[config.mk]
export PLATFORM = asap7
export DESIGN_NAME = aes_keyexp_word_ctrl
export DESIGN_NICKNAME = d
export VERILOG_FILES = /design/src/rtl/aes_keyexp_word_ctrl.sv
export SDC_FILE = /design/constraint.sdc
export NUM_CORES = 1
export LEC_CHECK = 0
export BUFFER_PORTS_ARGS = -buffer_cell BUFx2_ASAP7_75t_R
export CAP_MARGIN = 10
export CELL_PAD_IN_SITES_DETAIL_PLACEMENT = 0
export CELL_PAD_IN_SITES_GLOBAL_PLACEMENT = 2
export CORE_UTILIZATION = 35
export CORNER = WC
export CTS_CLUSTER_DIAMETER = 30
export CTS_CLUSTER_SIZE = 24
export DETAILED_ROUTE_END_ITERATION = 8
export PLACE_DENSITY_LB_ADDON = 0.2
export SLEW_MARGIN = 15
export SYNTH_ARGS = -nofsm -noshare
export SYNTH_HDL_FRONTEND = slang
export SYNTH_SLANG_ARGS = --single-unit
[constraint.sdc]
# times in ps, capacitances in fF
create_clock -name clk -period 3300 [get_ports clk]
set_input_delay 330 -clock clk [delete_from_list [all_inputs] [get_ports clk]]
set_output_delay 330 -clock clk [all_outputs]
set_load 5 [all_outputs]
[src/rtl/aes_keyexp_word_ctrl.sv]
// Word-serial AES-128/192/256 key expansion: one schedule word per cycle, packed into round keys on a valid/ready stream.
// Optional round-key store enabled by defining RKEY_STORE_EN.
module aes_keyexp_word_ctrl #(
  parameter int NK       = 4,
  parameter int RK_IDX_W = 4
) (
  input  logic                clk,
  input  logic                rst,
  input  logic [255:0]        key_in,
  input  logic                key_valid,
  output logic                key_ready,
  output logic [31:0]         sbox_addr,
  input  logic [31:0]         sbox_data,
  output logic [127:0]        rk_data,
  output logic [RK_IDX_W-1:0] rk_round,
  output logic                rk_valid,
  input  logic                rk_ready,
  output logic                busy,
  output logic                done,
  input  logic [RK_IDX_W-1:0] rd_round,
  output logic [127:0]        rd_key
);

  localparam int         NR      = NK + 6;
  localparam int         NW      = 4 * (NR + 1);
  localparam logic [5:0] LAST_I  = 6'(NW - 1);
  localparam logic [2:0] NK_LAST = 3'(NK - 1);

  localparam logic [1:0] S_IDLE  = 2'd0;
  localparam logic [1:0] S_GEN   = 2'd1;
  localparam logic [1:0] S_FLUSH = 2'd2;

  if (NK != 4 && NK != 6 && NK != 8) begin : g_bad_nk
    $error("aes_keyexp_word_ctrl: NK must be 4, 6 or 8");
  end

  function automatic logic [7:0] xtime(input logic [7:0] b);
    return {b[6:0], 1'b0} ^ (b[7] ? 8'h1b : 8'h00);
  endfunction

  logic [1:0]           state;
  logic [5:0]           i;
  logic [2:0]           kmod;
  logic [7:0]           rcon;
  logic [NK-1:0][31:0]  win;   // win[0] = w[i-NK], win[NK-1] = w[i-1]
  logic [2:0][31:0]     acc;

  logic [31:0]  prev, t, w_new;
  logic [127:0] rk_next;
  logic         key_phase, rot_phase, sub_phase;
  logic         rk_load, stall, gen_en, accept;

  assign prev      = win[NK-1];
  assign key_phase = (i < 6'(NK));
  assign rot_phase = !key_phase && (kmod == 3'd0);
  assign sub_phase = (NK == 8) && !key_phase && (kmod == 3'd4);

  assign sbox_addr = rot_phase ? {prev[23:0], prev[31:24]} : prev;

  always_comb begin
    t = prev;
    if (rot_phase)      t = sbox_data ^ {rcon, 24'h0};
    else if (sub_phase) t = sbox_data;
  end

  // Key words pass through win[0] unchanged; after NK shifts the window is back in key order.
  assign w_new   = key_phase ? win[0] : (win[0] ^ t);
  assign rk_next = {acc[0], acc[1], acc[2], w_new};

  assign rk_load   = (i[1:0] == 2'd3);
  assign stall     = rk_load && rk_valid && !rk_ready;
  assign gen_en    = (state == S_GEN) && !stall;
  assign key_ready = (state == S_IDLE);
  assign accept    = key_valid && key_ready;

  always_ff @(posedge clk or posedge rst) begin
    if (rst) begin
      state    <= S_IDLE;
      i        <= '0;
      kmod     <= '0;
      rcon     <= 8'h01;
      busy     <= 1'b0;
      done     <= 1'b0;
      rk_valid <= 1'b0;
      rk_data  <= '0;
      rk_round <= '0;
    end else begin
      case (state)
        S_IDLE: if (accept) begin
          state <= S_GEN;
          i     <= '0;
          kmod  <= '0;
          rcon  <= 8'h01;
          done  <= 1'b0;
          busy  <= 1'b1;
        end
        S_GEN: if (gen_en) begin
          i    <= i + 6'd1;
          kmod <= (kmod == NK_LAST) ? 3'd0 : kmod + 3'd1;
          if (rot_phase)   rcon  <= xtime(rcon);
          if (i == LAST_I) state <= S_FLUSH;
        end
        S_FLUSH: if (rk_valid && rk_ready) begin
          state <= S_IDLE;
          done  <= 1'b1;
          busy  <= 1'b0;
        end
        default: state <= S_IDLE;
      endcase

      if (gen_en && rk_load) begin
        rk_valid <= 1'b1;
        rk_data  <= rk_next;
        rk_round <= RK_IDX_W'(i[5:2]);
      end else if (rk_ready) begin
        rk_valid <= 1'b0;
      end
    end
  end

  always_ff @(posedge clk or posedge rst) begin
    if (rst) begin
      win <= '0;
      acc <= '0;
    end else if (accept) begin
      for (int j = 0; j < NK; j++) win[j] <= key_in[255-32*j -: 32];
    end else if (gen_en) begin
      for (int j = 0; j < NK-1; j++) win[j] <= win[j+1];
      win[NK-1] <= w_new;
      if (!rk_load) acc[i[1:0]] <= w_new;
    end
  end

`ifdef RKEY_STORE_EN
  logic [127:0] rk_mem [0:NR];

  always_ff @(posedge clk) begin
    if (gen_en && rk_load) rk_mem[i[5:2]] <= rk_next;
  end

  assign rd_key = (rd_round <= RK_IDX_W'(NR)) ? rk_mem[rd_round] : '0;
`else
  logic unused_rd;
  assign unused_rd = ^rd_round;
  assign rd_key    = '0;
`endif

  logic unused_key;
  assign unused_key = ^key_in;

endmodule
==> out/results.tsv, run 1 <==
stage	metric	value	unit
yosys	synth-adder-area-share	0	%
setup_path	arrival	700	ps
clock_network	clockBufferDepth	3	
clock_network	cts_root_buf	BUFx8	
sta	timing.fmax	0.9713	GHz
yosys	synth-seq-cells	378	
global_routing	grt_pass1_wl	10750	um
setup_path	worstSetupStartpointType	register	
pwr	clockPowerShare	9.5	%
yosys	seq_area_frac_synth	50.71	%
yosys	syn_inst	1913	
finish	diodes	0	
yosys	synth_flop_cell	DFFASRHQNx1	
yosys	synthXorXnorAreaFrac	2.611	%
finish	fill_cells	4151	
sta	finalMaxSlewViolations	0	
sta	worst_pin_slew	290.5	ps
worst_hold_path	hp-class	register to register	
routing	drc	0	
yosys	synthSimpleGateAreaFrac	15.05	%
finish	multi_input_area	108.5	sq um
yosys	syn-cell-area	282.6	sq um
die	ioPinCount	592	
sta	fin_ws	2270	ps
finish	utilization	40.43	%
sta	fin_crit	1030	ps
yosys	synth_compound_area_share	20.75	%
yosys	synth_comb_area_leader	compound AO/OA/AOI/OAI gates	
sta	fin_crit_sh	31.20	%
yosys	yosysUniqueCellTypes	34	
sta	hold_viol_final	0	
pwr	p_leak	2616	nW
sta	setup_tns	0	ps
clock_network	post_cts_resize_count	0	
clock_network	cts-htree-levels	1	
pwr	power_switching_share	42.71	%
routing	vias	19534	
placed_design	postPlaceCellArea	316.1	sq um
clock_network	cts_num_sinks	378	
pwr	cellPowerDensity	2072	nW/um^2
placed_design	dpl.hpwl	5308	um
placed_design	globalplace.congestion	0.5590	
routing	drt_first_pass_iters	4	
routing	drtIter0Drc	468	
setup_path	crit_family	simple AND/OR/NAND/NOR gates	
setup_path	r2r_slack	2489	ps
pwr	p_sw	0.2848	mW
setup_path	startpoint	i[3]	
global_routing	track_usage	9.341	%
pwr	pwr-share-seq	33.7	%
die	fp.dieH	30.41	um
finish	drive_gt1_share	27.76	%
pwr	power	0.6669	mW
global_routing	grt_max_degree	88	
pwr	vdd_drop_max	554.9	uV
clock_network	cts_setup_buffers	0	
routing	wl_per_cell	2.657	um
clock_network	clk_latency	130	ps
setup_path	worstSetupPathType	register to primary output	
yosys	synthArstFlopShare	100.0	%
pwr	p_comb_share	56.8	%
sta	slew_headroom	9.221	%
setup_path	critPathMaxFanout	53	
setup_path	path_cells	AND4x1, BUFx3, OR3x1, OA21x2, BUFx2	
placed_design	io_buffers	331	
setup_path	cpPeakStageDelay	145	ps
die	coreArea	796.1	sq um
clock_network	cts_hold_buffers	0	
sta	fin_skew	12.87	ps
setup_path	critPathRequiredTime	2970	ps
finish	nets	2829	
sta	setup_viol	0	
die	die_area	925.0	sq um
setup_path	reg2reg_from	state[1]	
clock_network	path_clk_slew	26	ps
yosys	netlist_top_cells_area	DFFASRHQNx1 51%, NAND2x1 8.4%, AO21x1 6.3%	
yosys	synth_top_area_cell	DFFASRHQNx1	
die	die_x	30.41	um
worst_hold_path	min_from	win[42]	
finish	post-route-cell-area	321.8	sq um
run_status	outcome	complete, no violations	
placed_design	dp_slack	2337	ps
finish	area_growth	13.90	%
job	drv_cap	0	
yosys	yosys_warnings	1	
routing	viasPerCell	6.994	
sta	grt_setup_unrepaired	false	
clock_network	cts_made_buffers	19	
setup_path	setup.worst_path.end_class	primary output	
setup_path	cp_num_buf_inv	2	
routing	routed_wl	7421	um
clock_network	cts_tree	built	
die	rows	104	
global_routing	first_global_vias	17035	
global_routing	grt_overflow_total	0	
pwr	internal_power	0.3794	mW
die	initial_utilization	35.49	%
yosys	syn_avg_cell_area	0.1477	sq um
finish	regArea	143.3	sq um
yosys	synth.top_cell.area_share	50.71	%
setup_path	cp_slowest_cell	AND4x1	
routing	postRouteAntennaNets	0	
cells by family after synthesis:
kind of cell           after synthesis
AO/OA/AOI/OAI                      569
XOR/XNOR                            46
buffers and inverters              437
flip-flops                         378
other                                2
AND/OR/NAND/NOR                    481
routing by layer:
layer	part of all wire (%)	routed length [um]	global-route usage (%)	up-vias
M1	-	-	-	6833
M2	43	3161	24.56	11121
M3	43	3167	16.39	1317
M4	12	873	3.662	263
M5	2.9	218	1.729	0
M6	0	0	0	0
M7	0	0	0	-
cells in the mapped netlist (2+ instances only):
master and number:
OR4x1 2, OR2x2 3, BUFx4f 7, NOR2x1 99, AND2x2 39, INVx3 2, BUFx6f 5, AO32x1 32
BUFx3 38, OA211x2 98, OA21x2 133, BUFx12f 14, AO21x1 203, BUFx2 196, INVx1 175, OR3x1 52
XOR2x2 34, DFFASRHQNx1 378, AND2x4 3, XNOR2x2 12, NAND2x1 272, AOI21x1 99, AND3x1 6
flip-flops by register name, indices dropped and copies added, names as in the netlist:
name and count:
acc 96, busy 1, done 1, i 6, kmod 3, prev 32
rcon 8, rk_data 128, rk_round 4, rk_valid 1, state 2, win 96
power by group through the flow:
stage	combinational, mW	sequential, mW	clock, mW
2_1_floorplan	0.315	0.226	0
6_report	0.379	0.225	0.0633
3_3_place_gp	0.378	0.227	0
5_1_grt	0.398	0.228	0.0680
4_1_cts	0.381	0.225	0.0649
3_5_place_dp	0.380	0.227	0
metrics by stage:
step,instances,hold slack [ps]
3_3_place_gp,2773,81.72
6_report,2793,81.78
3_5_place_dp,2773,82.47
5_1_grt,2793,83.89
2_1_floorplan,2417,79.15
4_1_cts,2793,82.42
cells in the final DEF (no fill, tap or decap):
cell,synthesis,final
AND4x1,1,1
INVx3,2,2
AO32x1,32,32
BUFx3,38,5
NAND2x2,1,1
OR2x2,3,3
AND2x2,39,39
AO21x2,1,1
OAI22x1,1,1
NOR2x1,99,99
BUFx16f,0,16
BUFx8,0,3
OR5x1,1,1
OAI21x1,1,1
INVx1,175,174
INVx4,0,1
BUFx6f,5,4
AND3x1,6,6
NAND3x1,1,1
NAND2x1,272,272
BUFx5,0,9
NOR3x1,1,1
AOI21x1,99,99
DFFASRHQNx1,378,378
OA21x2,133,133
TIEHIx1,1,378
AO211x2,1,1
BUFx2,196,337
OR3x1,52,52
OA211x2,98,98
OR4x1,2,2
INVx5,0,1
TIELOx1,1,128
AND2x4,3,3
XOR2x2,34,34
XNOR2x2,12,12
AO21x1,203,203
layout make-up:
cell class / count / share of cell area, %
Clock buffer: 19 / 1.758
Clock inverter: 1 / 0.03171
Inverter: 177 / 2.437
Multi-Input combinational cell: 1096 / 33.73
Sequential cell: 378 / 44.52
Tap cell: 261 / 2.365
Tie cell: 506 / 6.877
Timing Repair Buffer: 355 / 8.277
worst paths after layout:
| path | endpoint | depth (start not counted) |
|---|---|---|
| max | sbox_addr[11] | 5 |
| min | win[42] | 1 |
| max reg2reg | win[74] | 6 |
| min reg2reg | win[42] | 1 |
| max in group asynchronous | rk_data[28] | 4 |
| min in group asynchronous | rk_data[43] | 2 |
(Power assumes the default switching activity.)
==> run 2: changes to the inputs <==
==> constraint.sdc (replaced) <==
# times in ps, capacitances in fF
create_clock -name clk -period 1030 [get_ports clk]
set_input_delay 103 -clock clk [delete_from_list [all_inputs] [get_ports clk]]
set_output_delay 103 -clock clk [all_outputs]
set_load 5 [all_outputs]
==> run 2 against run 1 <==
  * Routed wire length is 0.74% higher
  * Worst setup slack worse by 2000 ps
  * Core utilization up 0.16 points
  * Combinational power rose to 3.2 times the previous value
  * Non-clock buffer count up 10
  * Sequential cell count is the same
  * Global-route usage grew 0.086 points
  * Critical path depth unchanged
  * Sequential share of layout area shrank 0.18 points
  * Clock skew grew 0.33 ps
  * Sequential power grew to 3.2 times the previous value
  * Critical endpoint unchanged
==> out/results.tsv, run 2 (synthesis gave the netlist of run 1 again) <==
stage	metric	value	unit
finish	diodes	0	
sta	slew_headroom	17.06	%
clock_network	clockBufferDepth	3	
finish	reg_top3	rk_data x128, acc x96, win x96	
finish	utilization	40.59	%
pwr	p_sw	0.9161	mW
clock_network	cts_root_buf	BUFx8	
sta	grt_setup_unrepaired	false	
finish	regMostFlops	rk_data	
sta	fin_skew	13.19	ps
run_status	outcome	complete, no violations	
setup_path	worstSetupStartpointType	register	
pwr	p_comb_share	56.9	%
routing	drtIter0Drc	456	
setup_path	worstSetupPathType	register to primary output	
sta	setup_tns	0	ps
clock_network	cts_setup_buffers	0	
routing	drt_first_pass_iters	4	
pwr	p_leak	2649	nW
die	ioPinCount	592	
setup_path	startpoint	i[3]	
clock_network	cts_tree	built	
clock_network	post_cts_resize_count	0	
pwr	cellPowerDensity	6613	nW/um^2
sta	timing.fmax	1.283	GHz
routing	viasPerCell	7.004	
pwr	pwr-share-seq	33.7	%
routing	wl_per_cell	2.667	um
clock_network	cts_num_sinks	378	
setup_path	r2r_slack	396	ps
placed_design	globalplace.congestion	0.5598	
finish	layout_common_cells	378 x DFFASRHQNx1, 378 x TIEHIx1, 345 x BUFx2, 272 x NAND2x1, 203 x AO21x1	
clock_network	path_clk_slew	24	ps
global_routing	grt_pass1_wl	10870	um
pwr	clockPowerShare	9.4	%
global_routing	first_global_vias	17054	
pwr	vdd_drop_max	2010	uV
setup_path	critPathCapture	sbox_addr[11]	
clock_network	clk_latency	133	ps
die	rows	104	
worst_hold_path	hp-class	primary input to async pin	
clock_network	cts-htree-levels	1	
sta	fin_crit	779.6	ps
sta	hold_viol_final	0	
finish	area_growth	14.36	%
finish	drive_gt1_share	28.05	%
routing	postRouteAntennaNets	0	
routing	routed_wl	7476	um
setup_path	critPathMaxFanout	56	
sta	fin_crit_sh	75.69	%
setup_path	setup.worst_path.end_class	primary output	
finish	nets	2839	
setup_path	worst-r2r-cell-count	5	
global_routing	grt_overflow_total	0	
clock_network	cts_made_buffers	19	
routing	vias	19631	
setup_path	critPathRequiredTime	927	ps
die	coreArea	796.1	sq um
die	initial_utilization	35.49	%
setup_path	reg2reg_from	state[1]	
die	die_area	925.0	sq um
sta	finalMaxSlewViolations	0	
pwr	power_switching_share	42.87	%
placed_design	io_buffers	331	
sta	setup_viol	0	
job	drv_cap	0	
die	die_x	30.41	um
pwr	internal_power	1.218	mW
routing	drc	0	
setup_path	arrival	677	ps
setup_path	timing.rr.end	win[39]	
finish	largest_reg_flops	128	
global_routing	track_usage	9.427	%
clock_network	cts_hold_buffers	0	
global_routing	grt_max_degree	82	
placed_design	dpl.hpwl	5391	um
die	fp.dieH	30.41	um
sta	worst_pin_slew	265.4	ps
==> run 2: cell count changes in the layout (fill, tap and decap cells not counted), sizes merged <==
cell / delta
BUF: +10
==> run 2: cell type report <==
type                       instances  area, sq um
multi-input combinational       1096        108.5
clock inverter                     1       0.1021
tie                              506        22.13
fill                            4181        472.9
timing repair buffer             365        27.83
clock buffer                      19        5.657
sequential                       378        143.3
tap                              261        7.611
inverter                         177        7.946
==> run 2: worst min-delay path by stage <==
stage	start	to	cells past startpoint
after floorplan	win[41]	win[41]	1
after global placement	win[43]	win[43]	1
after detailed placement	win[74]	win[74]	1
after CTS	rst	rk_data[108]	2
after global routing	rst	rk_data[110]	2
final	rst	rk_data[76]	2
==> run 2: per-stage QoR <==
step	std cells	area [sq um]	setup slack [ps]	hold WS [ps]	power (mW)
2_1_floorplan	2417	304.6	160.0	79.15	1.718
3_3_place_gp	2780	316.5	382.7	81.33	1.938
3_5_place_dp	2780	316.5	384.0	82.67	1.944
4_1_cts	2800	322.2	242.6	2.522	2.147
5_1_grt	2803	323.1	217.7	1.096	2.222
6_report	2803	323.1	250.4	3.572	2.137
==> run 2: worst max-delay path, cell delays in order (launching register included) <==
cell	delay [ps]
DFFASRHQNx1	125
AND4x1	118
BUFx3	127
OR3x1	57
OA21x2	34
BUFx2	54
==> run 2: power by group through the flow <==
stage / combinational [mW] / clock, mW / sequential (mW)
after detailed placement: 1.22 / 0 / 0.727
after floorplan: 1.00 / 0 / 0.715
final: 1.22 / 0.201 / 0.720
after CTS: 1.22 / 0.206 / 0.720
after global routing: 1.28 / 0.214 / 0.730
after global placement: 1.21 / 0 / 0.726
==> run 2: per-layer routing <==
metal | wire length, um | global-route usage, % | vias up
M3 | 3205 | 16.66 | 1276
M2 | 3303 | 25.36 | 11244
M7 | 0 | 0 | -
M1 | - | - | 6853
M6 | 0 | 0 | 0
M5 | 209 | 1.647 | 0
M4 | 757 | 3.030 | 258
